The PDK used here is ASAP7 with modified .lib files: the timing, capacitance and power values were changed, while the .lef, .gds and wire RC files are unchanged. All results below are for the modified .lib, and differ from what the original PDK gives.

### src/rtl/uart_pkg.sv
// Shared UART receive definitions: frame field positions, widths and timing constants.
package uart_pkg;

  localparam int UART_DATA_W = 8;
  localparam int SAMPLE_W    = 11;

  localparam int START_BIT = 1;
  localparam int DATA_LSB  = 2;
  localparam int DATA_MSB  = 9;
  localparam int PAR_BIT   = 10;
  localparam int STOP_BIT  = 11;

  // One frame lasts 11 bits at 5 clocks per bit.
  localparam int FRAME_CLKS      = 55;
  localparam int IDLE_CYCLES_DEF = 2 * FRAME_CLKS;

  typedef logic [SAMPLE_W:1]      sample_t;
  typedef logic [UART_DATA_W-1:0] data_t;

  function automatic data_t frame_data(input sample_t s);
    return s[DATA_MSB:DATA_LSB];
  endfunction

endpackage

### src/rtl/sync_fifo.sv
// Single-clock FIFO with a registered head output that holds its last value when empty.
// Pointers carry one extra wrap bit so full and empty are distinguishable.
module sync_fifo #(
  parameter int WIDTH = 8,
  parameter int DEPTH = 8,
  localparam int AW = $clog2(DEPTH),
  localparam int PW = AW + 1,
  localparam int LW = AW + 1
) (
  input  logic             clk,
  input  logic             rst_n,
  input  logic             push,
  input  logic             pop,
  input  logic [WIDTH-1:0] din,
  output logic [WIDTH-1:0] dout,
  output logic [LW-1:0]    level,
  output logic             full,
  output logic             empty
);

  logic [WIDTH-1:0] mem_q [DEPTH];
  logic [PW-1:0]    wr_ptr_q, wr_ptr_d;
  logic [PW-1:0]    rd_ptr_q, rd_ptr_d;
  logic [LW-1:0]    level_q, level_d;
  logic [WIDTH-1:0] dout_q, dout_d;
  logic             do_push_s, do_pop_s;
  logic [AW-1:0]    rd_next_s;

  assign empty     = (wr_ptr_q == rd_ptr_q);
  assign full      = (wr_ptr_q[AW] != rd_ptr_q[AW]) && (wr_ptr_q[AW-1:0] == rd_ptr_q[AW-1:0]);
  assign do_pop_s  = pop & ~empty;
  // A full FIFO still accepts a push when the same cycle frees a slot.
  assign do_push_s = push & (~full | do_pop_s);
  assign rd_next_s = rd_ptr_q[AW-1:0] + AW'(1);

  // Next pointers, occupancy and head byte.
  always_comb begin
    wr_ptr_d = wr_ptr_q;
    rd_ptr_d = rd_ptr_q;
    level_d  = level_q + LW'(do_push_s) - LW'(do_pop_s);
    dout_d   = dout_q;
    if (do_push_s) begin
      wr_ptr_d = wr_ptr_q + PW'(1);
    end else begin
      wr_ptr_d = wr_ptr_q;
    end
    if (do_pop_s) begin
      rd_ptr_d = rd_ptr_q + PW'(1);
      if (level_q == LW'(1)) begin
        if (do_push_s) begin
          dout_d = din;
        end else begin
          dout_d = dout_q;
        end
      end else begin
        dout_d = mem_q[rd_next_s];
      end
    end else if (empty && do_push_s) begin
      dout_d = din;
    end else begin
      dout_d = dout_q;
    end
  end

  // Storage array; contents are don't-care until written.
  always_ff @(posedge clk) begin
    if (do_push_s) begin
      mem_q[wr_ptr_q[AW-1:0]] <= din;
    end
  end

  // Control state register.
  always_ff @(posedge clk or negedge rst_n) begin
    if (!rst_n) begin
      wr_ptr_q <= '0;
      rd_ptr_q <= '0;
      level_q  <= '0;
      dout_q   <= '0;
    end else begin
      wr_ptr_q <= wr_ptr_d;
      rd_ptr_q <= rd_ptr_d;
      level_q  <= level_d;
      dout_q   <= dout_d;
    end
  end

  assign dout  = dout_q;
  assign level = level_q;

endmodule

### src/rtl/uart_rx_ctrl.sv
// Receive sequencer: captures each new frame on the rising edge of OK into a FIFO and
// reports overrun, occupancy, accepted-frame count and line-idle status.
module uart_rx_ctrl
  import uart_pkg::*;
#(
  parameter int DEPTH       = 8,
  parameter int IDLE_CYCLES = IDLE_CYCLES_DEF,
  parameter int CNT_W       = 16,
  localparam int LW = $clog2(DEPTH) + 1,
  localparam int IW = $clog2(IDLE_CYCLES + 1)
) (
  input  logic                   CLK,
  input  logic                   RST_N,
  input  logic                   OK,
  input  logic [SAMPLE_W:1]      SAMPLE,
  output logic [UART_DATA_W-1:0] DATA,
  output logic                   VALID,
  input  logic                   READY,
  output logic [LW-1:0]          LEVEL,
  output logic                   OVERRUN,
  input  logic                   CLR_OVR,
  output logic                   LINE_IDLE,
  output logic [CNT_W-1:0]       FRAME_CNT
);

  localparam logic [IW-1:0] IDLE_MAX = IW'(IDLE_CYCLES);

  logic             ok_d_q, ok_d_d;
  logic             overrun_q, overrun_d;
  logic [CNT_W-1:0] frame_cnt_q, frame_cnt_d;
  logic [IW-1:0]    idle_cnt_q, idle_cnt_d;
  logic             line_idle_q, line_idle_d;

  logic             rise_s, pop_s, push_s, drop_s;
  logic             full_s, empty_s;
  logic             frame_unused_s;

  // Start, parity and stop bits are checked by the receiver itself.
  assign frame_unused_s = ^{SAMPLE[START_BIT], SAMPLE[PAR_BIT], SAMPLE[STOP_BIT]};

  assign rise_s = OK & ~ok_d_q;
  assign pop_s  = READY & ~empty_s;
  assign push_s = rise_s & (~full_s | pop_s);
  assign drop_s = rise_s & full_s & ~pop_s;

  sync_fifo #(
    .WIDTH (UART_DATA_W),
    .DEPTH (DEPTH)
  ) u_fifo (
    .clk   (CLK),
    .rst_n (RST_N),
    .push  (rise_s),
    .pop   (READY),
    .din   (frame_data(SAMPLE)),
    .dout  (DATA),
    .level (LEVEL),
    .full  (full_s),
    .empty (empty_s)
  );

  // Edge history, overrun flag, frame counter and idle timer.
  always_comb begin
    ok_d_d      = OK;
    overrun_d   = overrun_q;
    frame_cnt_d = frame_cnt_q;
    idle_cnt_d  = idle_cnt_q;
    if (push_s) begin
      frame_cnt_d = frame_cnt_q + CNT_W'(1);
    end else begin
      frame_cnt_d = frame_cnt_q;
    end
    if (drop_s) begin
      overrun_d = 1'b1;
    end else if (CLR_OVR) begin
      overrun_d = 1'b0;
    end else begin
      overrun_d = overrun_q;
    end
    if (rise_s) begin
      idle_cnt_d = '0;
    end else if (idle_cnt_q < IDLE_MAX) begin
      idle_cnt_d = idle_cnt_q + IW'(1);
    end else begin
      idle_cnt_d = idle_cnt_q;
    end
    line_idle_d = (idle_cnt_d == IDLE_MAX);
  end

  // ok_d resets high so an OK already asserted at reset release is not taken as a new frame.
  always_ff @(posedge CLK or negedge RST_N) begin
    if (!RST_N) begin
      ok_d_q      <= 1'b1;
      overrun_q   <= 1'b0;
      frame_cnt_q <= '0;
      idle_cnt_q  <= '0;
      line_idle_q <= 1'b0;
    end else begin
      ok_d_q      <= ok_d_d;
      overrun_q   <= overrun_d;
      frame_cnt_q <= frame_cnt_d;
      idle_cnt_q  <= idle_cnt_d;
      line_idle_q <= line_idle_d;
    end
  end

  assign VALID     = ~empty_s;
  assign OVERRUN   = overrun_q;
  assign LINE_IDLE = line_idle_q;
  assign FRAME_CNT = frame_cnt_q;

endmodule

### config.mk
export PLATFORM = asap7
export DESIGN_NAME = uart_rx_ctrl
export DESIGN_NICKNAME = d
export VERILOG_FILES = /design/src/rtl/uart_pkg.sv /design/src/rtl/sync_fifo.sv /design/src/rtl/uart_rx_ctrl.sv
export SDC_FILE = /design/constraint.sdc
export NUM_CORES = 1
export LEC_CHECK = 0
export ABC_AREA = 0
export BC_NLDM_LIB_FILES = /design/modified/asap7sc7p5t_AO_RVT_FF_nldm_211120.lib /design/modified/asap7sc7p5t_INVBUF_RVT_FF_nldm_220122.lib /design/modified/asap7sc7p5t_OA_RVT_FF_nldm_211120.lib /design/modified/asap7sc7p5t_SIMPLE_RVT_FF_nldm_211120.lib /design/modified/asap7sc7p5t_SEQ_RVT_FF_nldm_220123.lib
export BUFFER_PORTS_ARGS = -buffer_cell BUFx2_ASAP7_75t_R
export CORE_MARGIN = 1
export CORE_UTILIZATION = 40
export CORNER = BC
export CTS_BUF_LIST = BUFx8_ASAP7_75t_R
export DETAILED_ROUTE_END_ITERATION = 8
export GPL_ROUTABILITY_DRIVEN = 0
export HOLD_SLACK_MARGIN = 15.0
export PLACE_DENSITY_LB_ADDON = 0.2
export SYNTH_ARGS = -nofsm -noshare
export SYNTH_HDL_FRONTEND = slang
export SYNTH_SLANG_ARGS = --single-unit
### constraint.sdc
# times in ps, capacitances in fF
create_clock -name CLK -period 180 [get_ports CLK]
set_input_delay 0 -clock CLK [delete_from_list [all_inputs] [get_ports CLK]]
set_output_delay 0 -clock CLK [all_outputs]
set_load 3 [all_outputs]
### asap7_excerpts/config.mk
# Some lines of asap7/config.mk
# A value set with ?= is a default, which the design's own settings replace.
export DONT_USE_CELLS          = *x1p*_ASAP7* *xp*_ASAP7*
export DONT_USE_CELLS          += SDF* ICG*
export PLACE_DENSITY ?= 0.60
export MIN_ROUTING_LAYER       ?= M2
export MIN_CLK_ROUTING_LAYER   ?= M4
export MAX_ROUTING_LAYER       ?= M7
### asap7_excerpts/tech.lef
# Some lines of asap7/lef/asap7_tech_1x_201209.lef
LAYER M2
  TYPE ROUTING ;
  DIRECTION HORIZONTAL ;
  WIDTH 0.018 ;
  PITCH 0.045 0.036 ;
END M2
LAYER M3
  TYPE ROUTING ;
  DIRECTION VERTICAL ;
  PITCH 0.036 ;
  WIDTH 0.018 ;
END M3
LAYER M4
  TYPE ROUTING ;
  DIRECTION HORIZONTAL ;
  PITCH 0.048 ;
  WIDTH 0.024 ;
END M4
LAYER M5
  TYPE ROUTING ;
  DIRECTION VERTICAL ;
  PITCH 0.048 ;
  WIDTH 0.024 ;
END M5
LAYER M6
  TYPE ROUTING ;
  DIRECTION HORIZONTAL ;
  PITCH 0.064 ;
  WIDTH 0.032 ;
END M6
LAYER M7
  TYPE ROUTING ;
  DIRECTION VERTICAL ;
  PITCH 0.064 ;
  WIDTH 0.032 ;
  TYPE ROUTING ;
  DIRECTION VERTICAL ;
END M7
# Some lines of asap7/lef/asap7sc7p5t_28_R_1x_220121a.lef
SITE asap7sc7p5t
  CLASS CORE ;
  SIZE 0.054 BY 0.270 ;
END asap7sc7p5t
### asap7_excerpts/setRC.tcl
# Some lines of asap7/setRC.tcl
# Resistance in kohm and capacitance in fF, per um of wire. Final timing uses extracted values instead.
set_layer_rc -layer M2 -resistance 4.62311E-02 -capacitance 1.84542E-01
set_layer_rc -layer M3 -resistance 3.63251E-02 -capacitance 1.53955E-01
set_layer_rc -layer M4 -resistance 2.03083E-02 -capacitance 1.89434E-01
set_layer_rc -layer M5 -resistance 1.93005E-02 -capacitance 1.71593E-01
set_layer_rc -layer M6 -resistance 1.18619E-02 -capacitance 1.76146E-01
set_layer_rc -layer M7 -resistance 1.25311E-02 -capacitance 1.47030E-01
set_wire_rc -signal -resistance 3.23151E-02 -capacitance 1.73323E-01
set_wire_rc -clock -resistance 5.13971E-02 -capacitance 1.44549E-01
### asap7_excerpts/modified/cells.lib
/* modified .lib: these are not the original PDK's values */
/* Excerpt of the modified library that the flow read. It holds, for a selection of cell families,
   the type with the most total area after synthesis (run 1). It also covers part of the worst setup
   path after layout (run 1). Delay tables are given for some arcs of that path, cut to the rows and
   columns near its slews and loads. Of an arc's conditions, only those that set its delay on the
   path are kept. The other tables are samples, cut to their first index points. All files have the
   units and conditions of the first. Everything else is left out. */
/* /design/modified/asap7sc7p5t_AO_RVT_FF_nldm_211120.lib (modified) */
library (asap7sc7p5t_AO_RVT_FF_nldm_211120) {
  delay_model : table_lookup;
  capacitive_load_unit (1,ff);
  leakage_power_unit : "1pW";
  time_unit : "1ps";
  voltage_unit : "1V";
  nom_voltage : 0.77;
  lu_table_template (delay_template_7x7_x1) {
    variable_1 : input_net_transition;
    variable_2 : total_output_net_capacitance;
  }
  cell (AO21x1_ASAP7_75t_R) {
    area : 0.08748;
    leakage_power () {
      value : 62.3315;
    }
    pin (Y) {
      direction : output;
      function : "(A1 * A2) + (B)";
      timing () {
        related_pin : "A1";
        timing_sense : positive_unate;
        timing_type : combinational;
        cell_rise (delay_template_7x7_x1) {
          index_1 ("5, 10");
          index_2 ("0.72, 1.44, 2.88");
          values ( \
            "8.73691, 10.3487, 13.2356", \
            "9.35901, 10.9734, 13.8565" \
          );
        }
      }
    }
    pin (A1) {
      direction : input;
      capacitance : 0.458806;
    }
    pin (A2) {
      direction : input;
      capacitance : 0.469288;
    }
    pin (B) {
      direction : input;
      capacitance : 0.469503;
    }
  }
}
/* /design/modified/asap7sc7p5t_INVBUF_RVT_FF_nldm_220122.lib (modified) */
library (asap7sc7p5t_INVBUF_RVT_FF_nldm_211120) {
  lu_table_template (delay_template_7x7_x1) {
    variable_1 : input_net_transition;
    variable_2 : total_output_net_capacitance;
  }
  cell (BUFx2_ASAP7_75t_R) {
    area : 0.0729;
    leakage_power () {
      value : 41.7497;
    }
    pin (Y) {
      direction : output;
      function : "A";
      timing () {
        related_pin : "A";
        timing_sense : positive_unate;
        timing_type : combinational;
        cell_rise (delay_template_7x7_x1) {
          index_1 ("5, 10, 20");
          index_2 ("1.44, 2.88");
          values ( \
            "10.3947, 12.2681", \
            "11.6438, 13.5123", \
            "13.8572, 15.7142" \
          );
        }
      }
    }
    pin (A) {
      direction : input;
      capacitance : 0.571272;
    }
  }
  cell (INVx1_ASAP7_75t_R) {
    area : 0.04374;
    leakage_power () {
      value : 29.0284;
    }
    pin (Y) {
      direction : output;
      function : "!A";
    }
    pin (A) {
      direction : input;
      capacitance : 0.574321;
    }
  }
  cell (INVx3_ASAP7_75t_R) {
    area : 0.0729;
    pin (Y) {
      direction : output;
      function : "!A";
      timing () {
        related_pin : "A";
        timing_sense : negative_unate;
        timing_type : combinational;
        cell_fall (delay_template_7x7_x1) {
          index_1 ("5, 10, 20");
          index_2 ("2.88, 5.76, 11.52");
          values ( \
            "3.09443, 4.44776, 7.1406", \
            "3.88413, 5.39936, 8.061", \
            "4.94222, 6.94164, 10.0273" \
          );
        }
      }
    }
    pin (A) {
      direction : input;
      capacitance : 1.64594;
    }
  }
}
/* /design/modified/asap7sc7p5t_OA_RVT_FF_nldm_211120.lib (modified) */
library (asap7sc7p5t_OA_RVT_FF_nldm_211120) {
  lu_table_template (delay_template_7x7_x1) {
    variable_1 : input_net_transition;
    variable_2 : total_output_net_capacitance;
  }
  power_lut_template (power_template_7x7_x1) {
    variable_1 : input_transition_time;
    variable_2 : total_output_net_capacitance;
  }
  cell (OA21x2_ASAP7_75t_R) {
    area : 0.10206;
    leakage_power () {
      value : 73.4037;
    }
    pin (Y) {
      direction : output;
      function : "(A1 * B) + (A2 * B)";
      timing () {
        related_pin : "A1";
        timing_sense : positive_unate;
        timing_type : combinational;
        cell_rise (delay_template_7x7_x1) {
          index_1 ("5, 10");
          index_2 ("1.44, 2.88, 5.76");
          values ( \
            "15.4645, 17.9666, 22.2526", \
            "16.9095, 19.4122, 23.6948" \
          );
        }
      }
      internal_power () {
        related_pin : "B";
        when : "(!A1 * A2)";
        rise_power (power_template_7x7_x1) {
          index_1 ("5, 10");
          index_2 ("1.44, 2.88");
          values ( \
            "0.210045, 0.219765", \
            "0.204337, 0.213413" \
          );
        }
      }
    }
    pin (A1) {
      direction : input;
      capacitance : 0.575072;
    }
    pin (A2) {
      direction : input;
      capacitance : 0.603096;
    }
    pin (B) {
      direction : input;
      capacitance : 0.591779;
    }
  }
}
/* /design/modified/asap7sc7p5t_SIMPLE_RVT_FF_nldm_211120.lib (modified) */
library (asap7sc7p5t_SIMPLE_RVT_FF_nldm_250407) {
  lu_table_template (delay_template_7x7) {
    variable_1 : input_net_transition;
    variable_2 : total_output_net_capacitance;
  }
  power_lut_template (power_template_7x7) {
    variable_1 : input_transition_time;
    variable_2 : total_output_net_capacitance;
  }
  cell (AND2x2_ASAP7_75t_R) {
    area : 0.08748;
    cell_leakage_power : 77.6811;
    leakage_power () {
      value : 77.6811;
    }
    pin (Y) {
      direction : output;
      function : "(A * B)";
    }
    pin (A) {
      direction : input;
      capacitance : 0.605114;
    }
    pin (B) {
      direction : input;
      capacitance : 0.617402;
    }
  }
  cell (AND2x4_ASAP7_75t_R) {
    area : 0.1458;
    pin (Y) {
      direction : output;
      function : "(A * B)";
      timing () {
        related_pin : "B";
        timing_sense : positive_unate;
        timing_type : combinational;
        cell_fall (delay_template_7x7) {
          index_1 ("5, 10");
          index_2 ("2.88, 5.76");
          values ( \
            "12.0687, 14.0675", \
            "13.5532, 15.5487" \
          );
        }
      }
    }
    pin (A) {
      direction : input;
      capacitance : 1.20727;
    }
    pin (B) {
      direction : input;
      capacitance : 1.16341;
    }
  }
  cell (AND4x2_ASAP7_75t_R) {
    area : 0.11664;
    pin (Y) {
      direction : output;
      function : "(A * B * C * D)";
      timing () {
        related_pin : "D";
        timing_sense : positive_unate;
        timing_type : combinational;
        cell_rise (delay_template_7x7) {
          index_1 ("5, 10");
          index_2 ("1.44, 2.88, 5.76");
          values ( \
            "23.662, 26.6075, 31.402", \
            "24.2239, 27.1695, 31.9622" \
          );
        }
      }
    }
    pin (A) {
      direction : input;
      capacitance : 0.702827;
    }
    pin (B) {
      direction : input;
      capacitance : 0.656597;
    }
    pin (C) {
      direction : input;
      capacitance : 0.654163;
    }
    pin (D) {
      direction : input;
      capacitance : 0.673135;
    }
  }
  cell (FAx1_ASAP7_75t_R) {
    area : 0.20412;
    cell_leakage_power : 82.8951;
    leakage_power () {
      value : 82.8951;
    }
    pin (CON) {
      direction : output;
      function : "(!A * !B) + (!A * !CI) + (!B * !CI)";
      timing () {
        related_pin : "CI";
        timing_sense : negative_unate;
        timing_type : combinational;
        when : "(!A * B)";
        cell_rise (delay_template_7x7) {
          index_1 ("5, 10");
          index_2 ("0.72, 1.44");
          values ( \
            "10.7798, 13.8856", \
            "11.9202, 15.046" \
          );
        }
      }
    }
    pin (SN) {
      direction : output;
      function : "(A * B * !CI) + (A * !B * CI) + (!A * B * CI) + (!A * !B * !CI)";
    }
    pin (A) {
      direction : input;
      capacitance : 1.96155;
    }
    pin (B) {
      direction : input;
      capacitance : 2.1523;
    }
    pin (CI) {
      direction : input;
      capacitance : 1.58524;
    }
  }
  cell (NAND2x1_ASAP7_75t_R) {
    area : 0.08748;
    cell_leakage_power : 32.13;
    leakage_power () {
      value : 32.13;
    }
    pin (Y) {
      direction : output;
      function : "(!A) + (!B)";
      timing () {
        related_pin : "A";
        timing_sense : negative_unate;
        timing_type : combinational;
        cell_rise (delay_template_7x7) {
          index_1 ("5, 10, 20");
          index_2 ("0.72, 1.44, 2.88");
          values ( \
            "7.21209, 9.0742, 12.6938", \
            "8.7364, 10.6096, 14.2539", \
            "11.4337, 13.6625, 17.4505" \
          );
        }
      }
      internal_power () {
        related_pin : "B";
        rise_power (power_template_7x7) {
          index_1 ("5, 10");
          index_2 ("0.72, 1.44");
          values ( \
            "0.370359, 0.404922", \
            "0.337789, 0.367776" \
          );
        }
      }
    }
    pin (A) {
      direction : input;
      capacitance : 1.03582;
    }
    pin (B) {
      direction : input;
      capacitance : 1.03733;
    }
  }
  cell (NOR2x1_ASAP7_75t_R) {
    area : 0.08748;
    cell_leakage_power : 30.7348;
    leakage_power () {
      value : 30.7348;
    }
    pin (Y) {
      direction : output;
      function : "(!A * !B)";
      timing () {
        related_pin : "A";
        timing_sense : negative_unate;
        timing_type : combinational;
        cell_rise (delay_template_7x7) {
          index_1 ("5, 10, 20");
          index_2 ("0.72, 1.44, 2.88");
          values ( \
            "6.52121, 8.33682, 11.8879", \
            "7.69256, 9.56612, 13.135", \
            "9.20163, 11.4354, 15.401" \
          );
        }
      }
    }
    pin (A) {
      direction : input;
      capacitance : 0.904235;
    }
    pin (B) {
      direction : input;
      capacitance : 0.916478;
    }
  }
  cell (OR3x1_ASAP7_75t_R) {
    area : 0.08748;
    cell_leakage_power : 51.6928;
    leakage_power () {
      value : 51.6928;
    }
    pin (Y) {
      direction : output;
      function : "(A) + (B) + (C)";
      timing () {
        related_pin : "A";
        timing_sense : positive_unate;
        timing_type : combinational;
        cell_rise (delay_template_7x7) {
          index_1 ("5, 10");
          index_2 ("0.72, 1.44, 2.88");
          values ( \
            "5.19248, 6.27437, 8.30222", \
            "5.92394, 7.00721, 9.03895" \
          );
        }
      }
    }
    pin (A) {
      direction : input;
      capacitance : 0.692917;
    }
    pin (B) {
      direction : input;
      capacitance : 0.649978;
    }
    pin (C) {
      direction : input;
      capacitance : 0.685044;
    }
  }
  cell (TIEHIx1_ASAP7_75t_R) {
    area : 0.04374;
    cell_leakage_power : 0.56215;
    leakage_power () {
      value : 0.56215;
    }
    pin (H) {
      direction : output;
      function : "1";
    }
  }
  cell (XNOR2x2_ASAP7_75t_R) {
    area : 0.16038;
    cell_leakage_power : 100.337;
    leakage_power () {
      value : 100.337;
    }
    pin (Y) {
      direction : output;
      function : "(A * B) + (!A * !B)";
      timing () {
        related_pin : "A";
        timing_sense : non_unate;
        timing_type : combinational;
        cell_rise (delay_template_7x7) {
          index_1 ("10, 20, 40");
          index_2 ("1.44, 2.88");
          values ( \
            "19.2638, 21.2639", \
            "21.0434, 23.0409", \
            "23.6043, 25.6016" \
          );
        }
      }
      timing () {
        related_pin : "B";
        timing_sense : positive_unate;
        timing_type : combinational;
        when : "A";
        cell_fall (delay_template_7x7) {
          index_1 ("5, 10");
          index_2 ("1.44, 2.88");
          values ( \
            "16.3289, 18.5964", \
            "17.2705, 19.5357" \
          );
        }
      }
    }
    pin (A) {
      direction : input;
      capacitance : 0.822502;
    }
    pin (B) {
      direction : input;
      capacitance : 0.770898;
    }
  }
}
/* /design/modified/asap7sc7p5t_SEQ_RVT_FF_nldm_220123.lib (modified) */
library (asap7sc7p5t_SEQ_RVT_FF_nldm_220123) {
  lu_table_template (delay_template_7x7) {
    variable_1 : input_net_transition;
    variable_2 : total_output_net_capacitance;
  }
  power_lut_template (passive_power_template_7x1) {
    variable_1 : input_transition_time;
  }
  cell (DFFASRHQNx1_ASAP7_75t_R) {
    area : 0.37908;
    pin (QN) {
      direction : output;
      function : "IQN";
      timing () {
        related_pin : "CLK";
        timing_sense : non_unate;
        timing_type : rising_edge;
        cell_fall (delay_template_7x7) {
          index_1 ("10, 20");
          index_2 ("1.44, 2.88");
          values ( \
            "40.7186, 46.8457", \
            "43.4307, 49.5661" \
          );
        }
      }
    }
    pin (CLK) {
      direction : input;
      capacitance : 0.518247;
    }
    pin (D) {
      direction : input;
      capacitance : 0.642132;
    }
    pin (RESETN) {
      direction : input;
      capacitance : 0.826996;
    }
    pin (SETN) {
      direction : input;
      capacitance : 1.19939;
    }
    ff (IQN,IQNN) {
      clear : "!SETN";
      clocked_on : "CLK";
      next_state : "!D";
      preset : "!RESETN";
    }
  }
  cell (DFFHQNx1_ASAP7_75t_R) {
    area : 0.2916;
    leakage_power () {
      value : 100.968;
    }
    pin (QN) {
      direction : output;
      function : "IQN";
    }
    pin (CLK) {
      direction : input;
      capacitance : 0.53767;
      internal_power () {
        when : "(!D * !QN)";
        fall_power (passive_power_template_7x1) {
          index_1 ("5, 10");
          values ( \
            "0.861327, 0.854374" \
          );
        }
      }
    }
    pin (D) {
      direction : input;
      capacitance : 0.639991;
    }
    ff (IQN,IQNN) {
      clocked_on : "CLK";
      next_state : "!D";
    }
  }
}
# results with the modified .lib
==> Word level (Yosys, flattened, before mapping) <==
Memory sizes are Yosys's and may differ from the RTL's.
Index checks and enable logic that the tools add are counted.
{ "word_totals": {"regBits": 46, "ramBits": 64, "out_inout_bits": 31, "wordCells": 49, "n_memories": 1} }
{ "memory_table": {"columns": ["name", "words", "word_bits", "read_ports", "rd_clocked_by_memory_dff", "write_ports", "line_no", "text"], "rows": [
  ["u_fifo.mem_q", 8, 8, 1, 0, 1, "sync_fifo.sv:21", "logic [WIDTH-1:0] mem_q [DEPTH];"]
]} }
{ "classes": {"add_sub_neg": 7, "order_cmp": 1, "n_eq_ne": 6, "mux": 10, "n_bitwise": 10, "n_reduce_logical": 5} }
{ "op_table": {"columns": ["op", "n"], "rows": [
  ["$mux W8", 4],
  ["$add A16 B1 Y16 const B", 1],
  ["$mux W7", 2],
  ["$add A4 B1 Y4 const B", 2],
  ["$add A7 B1 Y7 const B", 1],
  ["$eq A7 B7 Y1 const B", 1],
  ["$lt A7 B7 Y1 const B", 1],
  ["$and A1 B1 Y1", 5],
  ["$add A4 B1 Y4", 1],
  ["$eq A4 B1 Y1 const B", 1],
  ["$eq A4 B4 Y1", 1],
  ["$mux W1", 4],
  ["$not A1 Y1", 4],
  ["$reduce_bool A2 Y1", 2],
  ["$sub A4 B1 Y4", 1],
  ["$add A3 B1 Y3 const B", 1],
  ["$eq A3 B3 Y1", 1],
  ["$ne A3 B2 Y1 const B", 1],
  ["$logic_and A1 B1 Y1", 2],
  ["$reduce_and A2 Y1", 1],
  ["$ne A1 B1 Y1", 1],
  ["$or A1 B1 Y1", 1]
]} }

==> Longest topological paths before layout <==
Gate-level depths: netlist (run 1).
{ "depth": {"word_depth": 8, "mapped_depth": 9} }

==> By module <==
From an unflattened synthesis (run 1), not the netlist that was laid out.
{ "hier_totals": {"hier_cells": 580, "hier_area_um2": 84.272} }
{ "modules_own_cells": {"columns": ["module", "n_inst", "cells_each", "area_each_um2"], "rows": [
  ["sync_fifo", 1, 458, 65.114],
  ["uart_rx_ctrl", 1, 122, 19.158]
]} }

==> Worst setup path after synthesis (run 1) <==
OpenSTA, ideal clock, no wires.
{ "synth_timing": {"path_kind": "register to register", "from": "reg u_fifo.wr_ptr_q[2]", "to": "reg u_fifo.level_q[2], in the netlist u_fifo.level[2]", "setup_time_ps": 14.2, "arrival_ps": 182.1, "required_ps": 165.8, "path_slack_ps": -16.3, "path_stages_with_launch": 9, "n_path_buf": 0, "synth_period_minus_slack_ps": 196.3, "path_cell_list": "DFFASRHQNx1 -> XNOR2x1 -> AND4x2 -> INVx3 -> AND2x2 -> XNOR2x2 -> AND2x2 -> FAx1 -> XNOR2x2"} }
{ "synth_via": {"elab_chain_len": 7} }
{ "synth_lines": {"columns": ["element", "line_no", "text"], "rows": [
  ["start: declaration", "sync_fifo.sv:22", "logic [PW-1:0] wr_ptr_q, wr_ptr_d;"],
  ["start signal: assignment", "sync_fifo.sv:80", "wr_ptr_q <= wr_ptr_d;"],
  ["$eq A4 B4 Y1 *", "sync_fifo.sv:29", "assign empty = (wr_ptr_q == rd_ptr_q);"],
  ["$not A1 Y1 *", null, null],
  ["net VALID", "uart_rx_ctrl.sv:17", "output logic VALID,"],
  ["$and A1 B1 Y1 *", "sync_fifo.sv:31", "assign do_pop_s = pop & ~empty;"],
  ["$or A1 B1 Y1", "sync_fifo.sv:33", "assign do_push_s = push & (~full | do_pop_s);"],
  ["$and A1 B1 Y1", "sync_fifo.sv:33", null],
  ["$add A4 B1 Y4", "sync_fifo.sv:40", "level_d = level_q + LW'(do_push_s) - LW'(do_pop_s);"],
  ["$sub A4 B1 Y4 *", "sync_fifo.sv:40", null],
  ["net u_fifo.level_d[2]", "sync_fifo.sv:24", "logic [LW-1:0] level_q, level_d;"],
  ["end signal: assignment", "sync_fifo.sv:82", "level_q <= level_d;"],
  ["end: declaration", "sync_fifo.sv:24", null]
]} }
Mark *: on every way through the listed nets, which the timed path passes. The rest lies on a longest branch.
A chain may end at the register's enable or synchronous reset.

==> Worst setup path after layout (run 1) <==
{ "layout_timing": {"from": "reg u_fifo.wr_ptr_q[3]", "to": "reg u_fifo.level_q[2], in the netlist u_fifo.level[2]"} }
{ "layout_via": {"elab_chain_len": 7} }
{ "layout_lines": {"columns": ["element", "line_no"], "rows": [
  ["$eq A4 B4 Y1 / $ne A1 B1 Y1 (equally long branches)", "sync_fifo.sv:29, sync_fifo.sv:30"],
  ["$not A1 Y1 / $logic_and A1 B1 Y1 (equally long branches)", "sync_fifo.sv:31, sync_fifo.sv:30"],
  ["$and A1 B1 Y1 / $not A1 Y1 (equally long branches)", "sync_fifo.sv:31, sync_fifo.sv:33"],
  ["$or A1 B1 Y1", "sync_fifo.sv:33"],
  ["$and A1 B1 Y1", "sync_fifo.sv:33"],
  ["$add A4 B1 Y4", "sync_fifo.sv:40"],
  ["$sub A4 B1 Y4 *", "sync_fifo.sv:40"],
  ["net u_fifo.level_d[2]", "sync_fifo.sv:24"]
]} }
Marked as above.

==> The excerpt's cells in the synthesized netlist (run 1) <==
{ "synth_cell_usage": {"columns": ["cell", "n", "total_area_um2"], "rows": [
  ["DFFHQNx1", 64, 18.662],
  ["DFFASRHQNx1", 46, 17.438],
  ["OA21x2", 65, 6.634],
  ["NAND2x1", 71, 6.211],
  ["XNOR2x2", 27, 4.330],
  ["OR3x1", 29, 2.537],
  ["AND2x2", 23, 2.012],
  ["INVx1", 45, 1.968],
  ["BUFx2", 19, 1.385],
  ["AO21x1", 13, 1.137],
  ["FAx1", 1, 0.204],
  ["NOR2x1", 2, 0.175],
  ["AND4x2", 1, 0.117],
  ["INVx3", 1, 0.073],
  ["TIEHIx1", 1, 0.044],
  ["types not in the excerpt (27)", 127, 16.519],
  ["total", 535, 79.446]
]} }

==> Cell delays on the worst setup path of the routed design (run 1) <==
Loads are pin plus wire capacitance. Wire resistance can move a delay away from a plain table lookup.
{ "layout_launch": {"path_kind": "register to register", "launch_clk_at_ps": 33.0} }
{ "layout_path_arcs": {"columns": ["cell", "arc", "edge_in_out", "wire_delay_in_ps", "input_slew_ps", "fanout", "output_load_fF", "cell_delay_ps"], "rows": [
  ["DFFASRHQNx1", "CLK -> QN", "rise -> fall", 0.0, 11.9, 3, 2.68, 46.5],
  ["XNOR2x2", "A -> Y", "fall -> rise", 0.2, 25.4, 2, 1.39, 21.6],
  ["AND4x2", "D -> Y", "rise -> rise", 0.1, 7.8, 2, 2.74, 26.5],
  ["INVx3", "A -> Y", "rise -> fall", 0.3, 14.5, 4, 3.13, 4.4],
  ["AND2x4", "B -> Y", "fall -> fall", 0.2, 5.5, 2, 1.48, 11.2],
  ["XNOR2x2", "B -> Y", "fall -> fall", 0.1, 4.9, 2, 2.11, 17.3],
  ["AND2x4", "B -> Y", "fall -> fall", 0.2, 9.4, 1, 1.90, 12.7],
  ["FAx1", "CI -> CON", "fall -> rise", 0.2, 5.3, 1, 0.92, 11.7],
  ["XNOR2x2", "A -> Y", "rise -> rise", 0.1, 21.0, 1, 0.70, 20.1]
]} }
{ "layout_capture": {"arrival_ps": 206.3, "required_ps": 200.2, "path_slack_ps": -6.0} }

# results with the modified .lib
==> results of run 1 <==
## per-stage QoR
step	cells	setup TNS, ps	instance area (µm²)
finish	821	-34.0	97.0
global route	821	-91.3	97.0
CTS	819	-20.2	96.7
detailed placement	736	-13.9	89.5
global placement	736	-1.05	89.5
floorplan	580	-33.9	83.0
## cells in the final DEF, fill, tap and decap left out, drive strengths merged, types with 3 or more instances in the layout
cell       synthesis  layout
DFFASRHQN         46      46
OA211              8       8
AND5               3       3
OA22               8       8
AO211              4       4
NAND2             72      72
OA222              5       5
AND2              23      23
OA31               4       4
INV               46      51
AOI22              3       3
AOI211             5       5
OA21              65      65
OR2                4       4
BUF               39     172
OR3               29      29
AND4              10      10
AND3               7       7
XOR2               9       9
OR4                9       9
OAI21              7       7
OR5               10      10
TIEHI              1      46
DFFHQN            64      64
AO21              13      13
XNOR2             30      30
## cell type report
| class | count | area, µm² | share of cell area [%] |
|---|---|---|---|
| inverter | 46 | 2.06 | 2.12 |
| multi-input combinational | 339 | 38.0 | 39.2 |
| timing repair buffer | 163 | 13.6 | 14.0 |
| clock buffer | 9 | 1.57 | 1.62 |
| sequential | 110 | 36.1 | 37.2 |
| tie | 46 | 2.01 | 2.07 |
| tap | 102 | 2.97 | 3.07 |
| clock inverter | 6 | 0.656 | 0.677 |
## cell usage after synthesis, types with 10 or more instances
cell                     number
NAND2x1_ASAP7_75t_R          71
AO21x1_ASAP7_75t_R           13
XNOR2x2_ASAP7_75t_R          27
INVx1_ASAP7_75t_R            45
DFFHQNx1_ASAP7_75t_R         64
OR3x1_ASAP7_75t_R            29
DFFASRHQNx1_ASAP7_75t_R      46
OA21x2_ASAP7_75t_R           65
OR5x1_ASAP7_75t_R            10
BUFx3_ASAP7_75t_R            15
BUFx2_ASAP7_75t_R            19
AND2x2_ASAP7_75t_R           23
## cell families (layout without fill, tap and decap cells)
logic type                 after synthesis  in the layout  share of synthesized area (%)
buffers and inverters                   85            224                           6.85
DFF                                    110            110                           45.4
and+or+nand+nor                        171            171                           19.9
xor gates and xnor gates                39             39                           7.93
AOI/OAI and AO/OA                      128            128                           19.5
other                                    1             46                         0.0551
adders and majority gates                1              1                          0.257
## per-layer routing
metal,global-route usage [%],vias to the layer above
M1,-,2125
M2,18.3,3079
M3,16.0,206
M4,1.88,26
M5,1.72,0
M6,0,0
M7,0,-
## what timing repair did
item	4_1_cts	5_1_grt
gates resized for setup	0	3
hold buffers	64	0
cloned	0	0
pin swaps	1	1
endpoints found under the setup margin	9	22
hold endpoints to repair	124	0
setup buffers	4	2
## tightest hold or removal path: cells and delay by family
kind / cells / cell delay [ps]
buf+inv: 4 / 45
compound gates: 1 / 18
## report_power, final
group | internal, mW | leakage, nW | switching, mW
Clock | 0.252 | 0.930 | 0.318
Combinational | 1.77 | 24.7 | 1.08
Sequential | 1.85 | 9.59 | 0.279
Total | 3.87 | 35.2 | 1.67
## state kept, by name, summed over array words and instances, names as in the netlist
signal	cells
FRAME_CNT	16
LINE_IDLE	1
OVERRUN	1
idle_cnt_q	7
ok_d_q	1
u_fifo.dout	8
u_fifo.level	4
u_fifo.mem_q	64
u_fifo.rd_ptr_q	4
u_fifo.wr_ptr_q	4
## worst max-delay path by stage
stage                       start              end  cells past startpoint
2_1_floorplan  u_fifo.wr_ptr_q[2]  u_fifo.level[2]                      8
3_3_place_gp   u_fifo.wr_ptr_q[3]  u_fifo.level[2]                      8
3_5_place_dp   u_fifo.wr_ptr_q[3]  u_fifo.level[2]                      8
4_1_cts        u_fifo.wr_ptr_q[3]  u_fifo.level[2]                      8
5_1_grt        u_fifo.wr_ptr_q[3]  u_fifo.level[2]                      8
6_report       u_fifo.wr_ptr_q[3]  u_fifo.level[2]                      8
==> flow_results.xml, run 1 <==
<?xml version="1.0" encoding="UTF-8"?>
<metrics>
  <group name="clocking">
    <metric name="clock_tree_buf_depth" unit="">2</metric>
    <metric name="insertion_delay" unit="ps">36</metric>
    <metric name="path_clk_slew" unit="ps">14</metric>
    <metric name="cts_htree_levels" unit="">3</metric>
    <metric name="tritoncts.num_buffers" unit="">9</metric>
    <metric name="cts.sink_count" unit="">110</metric>
    <metric name="clockRootBuffer" unit="">BUFx8_ASAP7_75t_R</metric>
    <metric name="cts_tree" unit="">built</metric>
  </group>
  <group name="layout">
    <metric name="drive_above_1_share" unit="%">47.3</metric>
    <metric name="number_of_fill_cells_in_the_layout" unit="">960</metric>
    <metric name="finalCoreUtilization" unit="%">50.2</metric>
    <metric name="insertedDiodeCount" unit="">0</metric>
    <metric name="fin_nets" unit="">732</metric>
    <metric name="synthToLayoutAreaGrowth" unit="%">22.1</metric>
  </group>
  <group name="die">
    <metric name="initial_utilization" unit="%">41.1</metric>
    <metric name="die_w" unit="µm">16.1</metric>
    <metric name="die_area" unit="µm²">259</metric>
    <metric name="placeableCoreArea" unit="µm²">193</metric>
    <metric name="row_count" unit="">51</metric>
    <metric name="ioPinCount" unit="">47</metric>
    <metric name="floorplan.die.height" unit="µm">16.1</metric>
  </group>
  <group name="placed_design">
    <metric name="hpwlAfterDp" unit="mm">1.15</metric>
    <metric name="io_buffers" unit="">43</metric>
    <metric name="detailedPlace.worstSlack" unit="ps">-3.55</metric>
  </group>
  <group name="worst_hold_path">
    <metric name="holdPathEnd" unit="">u_fifo.mem_q[2][0]</metric>
    <metric name="hp-class" unit="">primary input to register</metric>
    <metric name="holdPathStages" unit="">5</metric>
    <metric name="hold_start" unit="">SAMPLE[2]</metric>
  </group>
  <group name="global_route">
    <metric name="grt_overflow" unit="">0</metric>
    <metric name="grt_pass1_vias" unit="">5110</metric>
    <metric name="global_route_wire_length_before_repair" unit="mm">2.62</metric>
    <metric name="grt_max_degree" unit="">21</metric>
    <metric name="grt_util_all_layers" unit="%">7.81</metric>
  </group>
  <group name="synth">
    <metric name="synth-seq-area-share" unit="%">45.4</metric>
    <metric name="synth.top_cell.area_share" unit="%">23.5</metric>
    <metric name="post_synth_inst_count" unit="">535</metric>
    <metric name="yosysWarningCount" unit="">1</metric>
    <metric name="cell_variety_after_synth" unit="">42</metric>
    <metric name="ys_top_cells_by_area" unit="">DFFHQNx1_ASAP7_75t_R (23%), DFFASRHQNx1_ASAP7_75t_R (22%), OA21x2_ASAP7_75t_R (8.4%)</metric>
    <metric name="synth.ff_latch_count" unit="">110</metric>
    <metric name="async_flop_share" unit="%">41.8</metric>
    <metric name="yosys_most_used_dff" unit="">DFFHQNx1_ASAP7_75t_R</metric>
    <metric name="post_synth_instance_area" unit="µm²">79.4</metric>
    <metric name="syn_avg_cell_area" unit="µm²">0.148</metric>
    <metric name="netlist.top_cell.by_area" unit="">DFFHQNx1_ASAP7_75t_R</metric>
  </group>
  <group name="worst_setup_path">
    <metric name="setup.worst_path.class" unit="">register to register</metric>
    <metric name="critical_path.slowest_cell" unit="">DFFASRHQNx1_ASAP7_75t_R</metric>
    <metric name="biggest_cell_delay_along_the_critical_path" unit="ps">46</metric>
    <metric name="critPathCaptureType" unit="">register</metric>
    <metric name="crit-reg2reg-capture" unit="">u_fifo.level[2]</metric>
    <metric name="path_depth_of_the_worst_reg2reg_path" unit="">8</metric>
    <metric name="critPathRequiredTime" unit="ps">200</metric>
    <metric name="cell_type_group_with_the_largest_total_delay_on_the_critical_path" unit="">XOR/XNOR gates</metric>
    <metric name="ff2ff_setup_slack" unit="ps">-6</metric>
    <metric name="critical-path-top-cell-by-count" unit="">XNOR2x2_ASAP7_75t_R</metric>
    <metric name="path_max_fanout" unit="">4</metric>
    <metric name="crit-reg2reg-launch" unit="">u_fifo.wr_ptr_q[3]</metric>
    <metric name="worst_ep_arrival_time" unit="ps">206</metric>
    <metric name="crit_buf_inv" unit="">1</metric>
    <metric name="start_kind" unit="">register</metric>
    <metric name="cp_cell_sequence" unit="">XNOR2x2 -&gt; AND4x2 -&gt; INVx3 -&gt; AND2x4 -&gt; XNOR2x2 -&gt; AND2x4 -&gt; FAx1 -&gt; XNOR2x2</metric>
  </group>
  <group name="timing">
    <metric name="finalSetupViolations" unit="">10</metric>
    <metric name="report.final.hold_viol_count" unit="">0</metric>
    <metric name="hold-worst-slack" unit="ps">17.1</metric>
    <metric name="layout_setup_ws" unit="ps">-6.02</metric>
    <metric name="relSlewSlack" unit="%">81.6</metric>
    <metric name="period_share" unit="%">103</metric>
    <metric name="setup_repair_after_global_routing_missed_its_margin" unit="">yes</metric>
    <metric name="period_minus_slack" unit="ps">186</metric>
    <metric name="peak_clock_frequency_supported_by_timing" unit="MHz">5380</metric>
    <metric name="finalMaxSlewViolations" unit="">0</metric>
    <metric name="timing_worst_slew_pin_value" unit="ps">58.9</metric>
    <metric name="clock_skew" unit="ps">3.49</metric>
  </group>
  <group name="power_and_ir_drop">
    <metric name="static-leakage-power" unit="nW">35.2</metric>
    <metric name="p_per_area" unit="nW/µm²">57200</metric>
    <metric name="power.ir.vdd_worst" unit="mV">12.4</metric>
    <metric name="power.total" unit="mW">5.54</metric>
  </group>
  <group name="route">
    <metric name="top_routing_layer_in_use" unit="">M5</metric>
    <metric name="wire_per_inst" unit="µm">1.97</metric>
    <metric name="routed_wirelength" unit="mm">1.62</metric>
    <metric name="m3WireLength" unit="µm">808</metric>
    <metric name="drt_pre_antenna_iters" unit="">3</metric>
    <metric name="number_of_drc_violations_after_detailed_routing" unit="">0</metric>
    <metric name="detail_route.vias_per_cell" unit="">6.62</metric>
    <metric name="m2_length" unit="µm">680</metric>
    <metric name="antenna_nets_post_route" unit="">0</metric>
    <metric name="wl_m4" unit="µm">100</metric>
    <metric name="vias" unit="">5436</metric>
    <metric name="drt_iter0_drc" unit="">68</metric>
  </group>
  <group name="run_status">
    <metric name="run_status" unit="">complete, but fails checks</metric>
    <metric name="violations" unit="">setup timing</metric>
  </group>
  <group name="run">
    <metric name="drv_cap" unit="">0</metric>
  </group>
</metrics>
Note: power is estimated with default switching activity, not from simulation.
==> inputs of run 2 (changes only) <==
==> constraint.sdc (replaced) <==
# times in ps, capacitances in fF
create_clock -name CLK -period 170 [get_ports CLK]
set_input_delay 0 -clock CLK [delete_from_list [all_inputs] [get_ports CLK]]
set_output_delay 0 -clock CLK [all_outputs]
set_load 3 [all_outputs]
# results with the modified .lib
==> run 2 against run 1 <==
  * Sequential share of layout area is 1.7 points lower
  * Sequential power up 9.4%
  * Critical path depth did not move
  * Critical endpoint unchanged
  * Wire length is 1.7% higher
  * Via count grew 0.46%
  * Largest cell class unchanged
  * Utilization increased by 2.4 points
  * First-iteration DRC count up 15%
  * Clock skew down 1.1 ps
  * Worst hold slack worse by 0.70 ps
  * Register-to-register slack worse by 5 ps
  * The flow still finishes with violations (setup timing)
  * Worst setup slack got worse by 4.9 ps
==> flow_results.xml, run 2 (same netlist as run 1, synthesis figures left out) <==
<?xml version="1.0" encoding="UTF-8"?>
<metrics>
  <group name="global_route">
    <metric name="grt_pass1_vias" unit="">5108</metric>
    <metric name="global_route_wire_length_before_repair" unit="mm">2.58</metric>
    <metric name="grt_overflow" unit="">0</metric>
    <metric name="grt_util_all_layers" unit="%">7.78</metric>
    <metric name="grt_max_degree" unit="">32</metric>
  </group>
  <group name="worst_setup_path">
    <metric name="cell_type_group_with_the_largest_total_delay_on_the_critical_path" unit="">XOR/XNOR gates</metric>
    <metric name="path_depth" unit="">8</metric>
    <metric name="critical_path.slowest_cell" unit="">DFFASRHQNx1_ASAP7_75t_R</metric>
    <metric name="setup.worst_path.class" unit="">register to register</metric>
    <metric name="critPathRequiredTime" unit="ps">191</metric>
    <metric name="critPathCaptureType" unit="">register</metric>
    <metric name="crit_buf_inv" unit="">1</metric>
    <metric name="path_depth_of_the_worst_reg2reg_path" unit="">8</metric>
    <metric name="worst_ep_arrival_time" unit="ps">202</metric>
    <metric name="start_kind" unit="">register</metric>
    <metric name="cp_cell_sequence" unit="">XNOR2x1 -&gt; AND4x2 -&gt; INVx3 -&gt; AND2x4 -&gt; XNOR2x2 -&gt; AND2x4 -&gt; FAx1 -&gt; XNOR2x2</metric>
    <metric name="biggest_cell_delay_along_the_critical_path" unit="ps">44</metric>
    <metric name="path_max_fanout" unit="">4</metric>
  </group>
  <group name="run">
    <metric name="drv_cap" unit="">0</metric>
  </group>
  <group name="clocking">
    <metric name="clockRootBuffer" unit="">BUFx8_ASAP7_75t_R</metric>
    <metric name="insertion_delay" unit="ps">35</metric>
    <metric name="cts_htree_levels" unit="">3</metric>
    <metric name="cts_tree" unit="">built</metric>
    <metric name="cts.sink_count" unit="">110</metric>
    <metric name="path_clk_slew" unit="ps">13</metric>
    <metric name="tritoncts.num_buffers" unit="">9</metric>
    <metric name="clock_tree_buf_depth" unit="">2</metric>
  </group>
  <group name="die">
    <metric name="die_area" unit="µm²">259</metric>
    <metric name="die_w" unit="µm">16.1</metric>
    <metric name="initial_utilization" unit="%">41.1</metric>
    <metric name="floorplan.die.height" unit="µm">16.1</metric>
    <metric name="row_count" unit="">51</metric>
    <metric name="placeableCoreArea" unit="µm²">193</metric>
    <metric name="ioPinCount" unit="">47</metric>
  </group>
  <group name="power_and_ir_drop">
    <metric name="power.ir.vdd_worst" unit="mV">13.8</metric>
    <metric name="p_per_area" unit="nW/µm²">61400</metric>
    <metric name="static-leakage-power" unit="nW">38.4</metric>
  </group>
  <group name="worst_hold_path">
    <metric name="holdPathStages" unit="">5</metric>
    <metric name="hp-class" unit="">primary input to register</metric>
  </group>
  <group name="placed_design">
    <metric name="io_buffers" unit="">43</metric>
    <metric name="placedInstanceArea" unit="µm²">91.2</metric>
    <metric name="hpwlAfterDp" unit="mm">1.20</metric>
  </group>
  <group name="layout">
    <metric name="synthToLayoutAreaGrowth" unit="%">27.9</metric>
    <metric name="finish.instance_area" unit="µm²">102</metric>
    <metric name="number_of_fill_cells_in_the_layout" unit="">983</metric>
    <metric name="insertedDiodeCount" unit="">0</metric>
    <metric name="drive_above_1_share" unit="%">55.7</metric>
    <metric name="finalCoreUtilization" unit="%">52.5</metric>
    <metric name="max_reg_flops" unit="">64</metric>
    <metric name="layout_common_cells" unit="">BUFx2_ASAP7_75t_R (95), OA21x2_ASAP7_75t_R (65), DFFHQNx1_ASAP7_75t_R (64)</metric>
    <metric name="fin_nets" unit="">736</metric>
    <metric name="layout_commonest_cell" unit="">BUFx2_ASAP7_75t_R</metric>
  </group>
  <group name="route">
    <metric name="routed_wirelength" unit="mm">1.65</metric>
    <metric name="wire_per_inst" unit="µm">2.00</metric>
    <metric name="drt_iter0_drc" unit="">78</metric>
    <metric name="antenna_nets_post_route" unit="">0</metric>
    <metric name="vias" unit="">5461</metric>
    <metric name="drt_pre_antenna_iters" unit="">3</metric>
    <metric name="number_of_drc_violations_after_detailed_routing" unit="">0</metric>
    <metric name="detail_route.vias_per_cell" unit="">6.62</metric>
  </group>
  <group name="timing">
    <metric name="timing_worst_slew_pin_value" unit="ps">95.1</metric>
    <metric name="report.final.hold_viol_count" unit="">0</metric>
    <metric name="period_share" unit="%">106</metric>
    <metric name="finalSetupViolations" unit="">65</metric>
    <metric name="clock_skew" unit="ps">2.39</metric>
    <metric name="peak_clock_frequency_supported_by_timing" unit="MHz">5530</metric>
    <metric name="finalMaxSlewViolations" unit="">0</metric>
    <metric name="layout_setup_ws" unit="ps">-10.9</metric>
    <metric name="relSlewSlack" unit="%">70.3</metric>
    <metric name="totalNegativeSetupSlack" unit="ps">-292</metric>
    <metric name="period_minus_slack" unit="ps">181</metric>
    <metric name="setup_repair_after_global_routing_missed_its_margin" unit="">yes</metric>
  </group>
  <group name="run_status">
    <metric name="run_status" unit="">complete, but fails checks</metric>
    <metric name="violations" unit="">setup timing</metric>
  </group>
</metrics>
[run 2: worst register-to-register path, stage by stage (launching register included)]
cell	delay, ps
DFFASRHQNx1_ASAP7_75t_R	44
XNOR2x1_ASAP7_75t_R	18
AND4x2_ASAP7_75t_R	27
INVx3_ASAP7_75t_R	5
AND2x4_ASAP7_75t_R	12
XNOR2x2_ASAP7_75t_R	17
AND2x4_ASAP7_75t_R	13
FAx1_ASAP7_75t_R	12
XNOR2x2_ASAP7_75t_R	20
[run 2: what timing repair did]
| item | 4_1_cts | 5_1_grt |
|---|---|---|
| setup buffers | 7 | 3 |
| endpoints found under the hold margin | 141 | 0 |
| setup endpoints to repair | 25 | 79 |
| gates cloned | 0 | 1 |
| resized for setup | 11 | 52 |
| hold buffers | 52 | 0 |
| pin swaps | 9 | 10 |
[run 2: area by class of cell]
cell class / instances / area [µm²] / area share, %
tie cells: 46 / 2.01 / 1.98
well taps: 102 / 2.97 / 2.93
clock inverters: 5 / 0.598 / 0.588
repair buffers: 167 / 14.6 / 14.4
clock buffers: 10 / 1.75 / 1.72
inverters: 46 / 2.04 / 2.01
flip-flops and latches: 110 / 36.1 / 35.5
multi-input cells: 339 / 41.5 / 40.9
[run 2: per-layer routing]
metal	vias up	track usage [%]	wire, µm
M7	-	0	0
M6	0	0	0
M5	0	1.38	21
M4	27	2.32	100
M3	191	15.8	823
M2	3110	18.3	701
M1	2133	-	-
[run 2: through the flow]
step	std cells	setup slack, ps	total power, mW	hold slack (ps)
3_5_place_dp	747	-14.0	5.28	1.49
5_1_grt	825	-14.5	6.41	15.1
3_3_place_gp	747	-12.2	5.26	1.33
6_report	825	-10.9	6.23	16.4
4_1_cts	821	-11.1	6.02	15.1
2_1_floorplan	580	-22.0	4.74	-25.0
[run 2: worst paths after layout]
| check | startpoint | to | slack, ps |
|---|---|---|---|
| setup / recovery | u_fifo.rd_ptr_q[2] | u_fifo.level[2] | -11 |
| hold / removal | SAMPLE[9] | u_fifo.mem_q[5][7] | 16 |
| setup reg to reg | u_fifo.rd_ptr_q[2] | u_fifo.level[2] | -11 |
| hold reg to reg | u_fifo.dout[6] | u_fifo.dout[6] | 35 |
| max in group asynchronous | RST_N | ok_d_q | 94 |
| min in group asynchronous | RST_N | FRAME_CNT[2] | 17 |
[run 2: report_power, final]
part           total (mW)  internal, mW  leakage [nW]  switching, mW
logic                3.27          2.07          27.8           1.20
clock network       0.632         0.292         0.974          0.340
registers            2.33          1.96          9.59          0.372
total                6.23          4.32          38.4           1.91
==> inputs of run 3 (changes only) <==
--- a/config.mk
+++ b/config.mk
@@ -16,6 +16,7 @@
 export GPL_ROUTABILITY_DRIVEN = 0
 export HOLD_SLACK_MARGIN = 15.0
 export PLACE_DENSITY_LB_ADDON = 0.2
+export SETUP_SLACK_MARGIN = 40.0
 export SYNTH_ARGS = -nofsm -noshare
 export SYNTH_HDL_FRONTEND = slang
 export SYNTH_SLANG_ARGS = --single-unit
# results with the modified .lib
==> run 3 against run 2 <==
  * The run still ends with setup timing unresolved
  * Critical path depth is the same
  * Total power shrank 1.2%
  * Final cell count grew 2.7%
  * Wire length shrank 0.85%
  * Clock skew grew 0.42 ps
  * Sequential power shrank 3%
  * Critical endpoint unchanged
  * First-iteration DRC count grew 6.4%
  * Sequential share of layout area shrank 0.11 points
  * Largest power group unchanged
==> flow_results.xml, run 3 (same netlist as run 1, synthesis figures left out) <==
<?xml version="1.0" encoding="UTF-8"?>
<metrics>
  <group name="clocking">
    <metric name="cts_htree_levels" unit="">3</metric>
    <metric name="insertion_delay" unit="ps">35</metric>
    <metric name="clock_tree_buf_depth" unit="">2</metric>
    <metric name="cts.sink_count" unit="">110</metric>
    <metric name="path_clk_slew" unit="ps">15</metric>
    <metric name="tritoncts.num_buffers" unit="">9</metric>
    <metric name="clockRootBuffer" unit="">BUFx8_ASAP7_75t_R</metric>
    <metric name="cts_tree" unit="">built</metric>
  </group>
  <group name="power_and_ir_drop">
    <metric name="power.share.combinational" unit="%">53.3</metric>
    <metric name="p_int" unit="mW">4.31</metric>
    <metric name="static-leakage-power" unit="nW">39.2</metric>
    <metric name="p_per_area" unit="nW/µm²">60400</metric>
    <metric name="power.net_switching" unit="mW">1.85</metric>
    <metric name="switching_share" unit="%">30.0</metric>
    <metric name="power.ir.vdd_worst" unit="mV">13.4</metric>
    <metric name="reg_power_share" unit="%">36.8</metric>
    <metric name="clock_power_share" unit="%">9.9</metric>
  </group>
  <group name="layout">
    <metric name="final_cells" unit="">847</metric>
    <metric name="layout_commonest_cell" unit="">BUFx2_ASAP7_75t_R</metric>
    <metric name="synthToLayoutAreaGrowth" unit="%">28.3</metric>
    <metric name="max_reg_flops" unit="">64</metric>
    <metric name="finish.instance_area" unit="µm²">102</metric>
    <metric name="insertedDiodeCount" unit="">0</metric>
    <metric name="layout_common_cells" unit="">BUFx2_ASAP7_75t_R (91), OA21x2_ASAP7_75t_R (65), DFFHQNx1_ASAP7_75t_R (64)</metric>
    <metric name="drive_above_1_share" unit="%">52.3</metric>
    <metric name="number_of_fill_cells_in_the_layout" unit="">975</metric>
    <metric name="fin_nets" unit="">757</metric>
  </group>
  <group name="timing">
    <metric name="period_minus_slack" unit="ps">180</metric>
    <metric name="relSlewSlack" unit="%">76.1</metric>
    <metric name="timing_worst_slew_pin_value" unit="ps">76.6</metric>
    <metric name="layout_setup_ws" unit="ps">-10.4</metric>
    <metric name="clock_skew" unit="ps">2.81</metric>
    <metric name="peak_clock_frequency_supported_by_timing" unit="MHz">5540</metric>
    <metric name="setup_repair_after_global_routing_missed_its_margin" unit="">yes</metric>
    <metric name="period_share" unit="%">106</metric>
    <metric name="report.final.hold_viol_count" unit="">0</metric>
    <metric name="finalMaxSlewViolations" unit="">0</metric>
    <metric name="finalSetupViolations" unit="">33</metric>
  </group>
  <group name="worst_setup_path">
    <metric name="crit-reg2reg-capture" unit="">u_fifo.level[2]</metric>
    <metric name="critPathLaunch" unit="">u_fifo.rd_ptr_q[1]</metric>
    <metric name="setup.worst_path.class" unit="">register to register</metric>
    <metric name="path_max_fanout" unit="">4</metric>
    <metric name="critPathRequiredTime" unit="ps">192</metric>
    <metric name="path_depth_of_the_worst_reg2reg_path" unit="">8</metric>
    <metric name="worst_ep_arrival_time" unit="ps">202</metric>
    <metric name="critPathCaptureType" unit="">register</metric>
    <metric name="start_kind" unit="">register</metric>
    <metric name="crit-reg2reg-launch" unit="">u_fifo.rd_ptr_q[1]</metric>
    <metric name="ff2ff_setup_slack" unit="ps">-10</metric>
  </group>
  <group name="global_route">
    <metric name="grt_overflow" unit="">0</metric>
    <metric name="grt_util_all_layers" unit="%">7.90</metric>
    <metric name="grt_pass1_vias" unit="">5288</metric>
    <metric name="global_route_wire_length_before_repair" unit="mm">2.63</metric>
    <metric name="grt_max_degree" unit="">25</metric>
  </group>
  <group name="run_status">
    <metric name="violations" unit="">setup timing</metric>
    <metric name="run_status" unit="">complete, but fails checks</metric>
  </group>
  <group name="run">
    <metric name="drv_cap" unit="">0</metric>
  </group>
  <group name="die">
    <metric name="ioPinCount" unit="">47</metric>
    <metric name="die_area" unit="µm²">259</metric>
    <metric name="placeableCoreArea" unit="µm²">193</metric>
    <metric name="floorplan.die.height" unit="µm">16.1</metric>
    <metric name="initial_utilization" unit="%">41.1</metric>
    <metric name="row_count" unit="">51</metric>
    <metric name="die_w" unit="µm">16.1</metric>
  </group>
  <group name="route">
    <metric name="detail_route.vias_per_cell" unit="">6.55</metric>
    <metric name="number_of_drc_violations_after_detailed_routing" unit="">0</metric>
    <metric name="antenna_nets_post_route" unit="">0</metric>
    <metric name="drt_pre_antenna_iters" unit="">4</metric>
    <metric name="wire_per_inst" unit="µm">1.93</metric>
    <metric name="drt_iter0_drc" unit="">83</metric>
    <metric name="routed_wirelength" unit="mm">1.63</metric>
    <metric name="vias" unit="">5544</metric>
  </group>
  <group name="placed_design">
    <metric name="dp_cells" unit="">747</metric>
    <metric name="hpwlAfterDp" unit="mm">1.16</metric>
    <metric name="io_buffers" unit="">43</metric>
    <metric name="placedInstanceArea" unit="µm²">91.2</metric>
  </group>
  <group name="worst_hold_path">
    <metric name="hold_start" unit="">SAMPLE[9]</metric>
    <metric name="holdPathEnd" unit="">u_fifo.mem_q[6][7]</metric>
    <metric name="holdPathStages" unit="">5</metric>
    <metric name="hp-class" unit="">primary input to register</metric>
  </group>
</metrics>
[run 3: area by class of cell]
class                           count  area (µm²)  share of cell area, %
Inverter                           46        2.06                   2.02
Tap cell                          102        2.97                   2.92
Sequential cell                   110        36.1                   35.4
Tie cell                           46        2.01                   1.97
Timing Repair Buffer              187        17.2                   16.9
Clock inverter                      7       0.510                  0.501
Clock buffer                        9        1.57                   1.55
Multi-Input combinational cell    340        39.5                   38.7
[run 3: power groups by stage]
stage	registers, mW	clock network [mW]	logic, mW
floorplan	2.29	0	2.46
global placement	2.30	0	2.95
detailed placement	2.30	0	2.96
CTS	2.27	0.618	3.21
global route	2.29	0.646	3.40
finish	2.27	0.611	3.28
[run 3: worst max-delay path by stage]
stage,to,slack (ps)
5_1_grt,u_fifo.level[2],-15
2_1_floorplan,u_fifo.level[2],-22
6_report,u_fifo.level[2],-10
4_1_cts,u_fifo.level[2],-9
3_3_place_gp,u_fifo.dout[5],-8
3_5_place_dp,u_fifo.dout[3],-10
[run 3: per-layer routing]
layer  share of wire, %  wire length, µm  vias up  track usage, %
M1                    -                -     2176               -
M2                   40              660     3095            18.2
M3                   49              799      233            15.6
M4                  7.7              126       40            2.15
M5                  2.9               47        0            2.64
M6                    0                0        0               0
M7                    0                0        -               0
[run 3: repair_timing]
action,CTS,global route
setup buffers,20,10
endpoints found under the hold margin,141,0
hold buffers,49,0
cloned,5,0
gates resized for setup,47,10
pin swaps,19,15
endpoints found under the setup margin,104,104
[run 3: per-stage QoR]
step / total power [mW] / worst slack, ps / hold slack [ps] / setup TNS [ps] / util (%)
3_5_place_dp: 5.27 / -9.51 / 2.08 / -241 / 47.2
6_report: 6.16 / -10.4 / 14.9 / -108 / 52.7
5_1_grt: 6.34 / -14.7 / 15.1 / -343 / 52.7
2_1_floorplan: 4.74 / -21.9 / -25.0 / -364 / -
4_1_cts: 6.10 / -8.51 / 15.0 / -69.3 / 52.1
3_3_place_gp: 5.25 / -7.95 / 2.06 / -237 / 47.2
[run 3: critical path: stages, from the launching register on]
cell and delay [ps]:
DFFASRHQNx1_ASAP7_75t_R 44, XNOR2x1_ASAP7_75t_R 18, AND4x2_ASAP7_75t_R 27, INVx3_ASAP7_75t_R 4, AND2x4_ASAP7_75t_R 11, XNOR2x2_ASAP7_75t_R 17, AND2x4_ASAP7_75t_R 13, FAx1_ASAP7_75t_R 11
XNOR2x2_ASAP7_75t_R 20
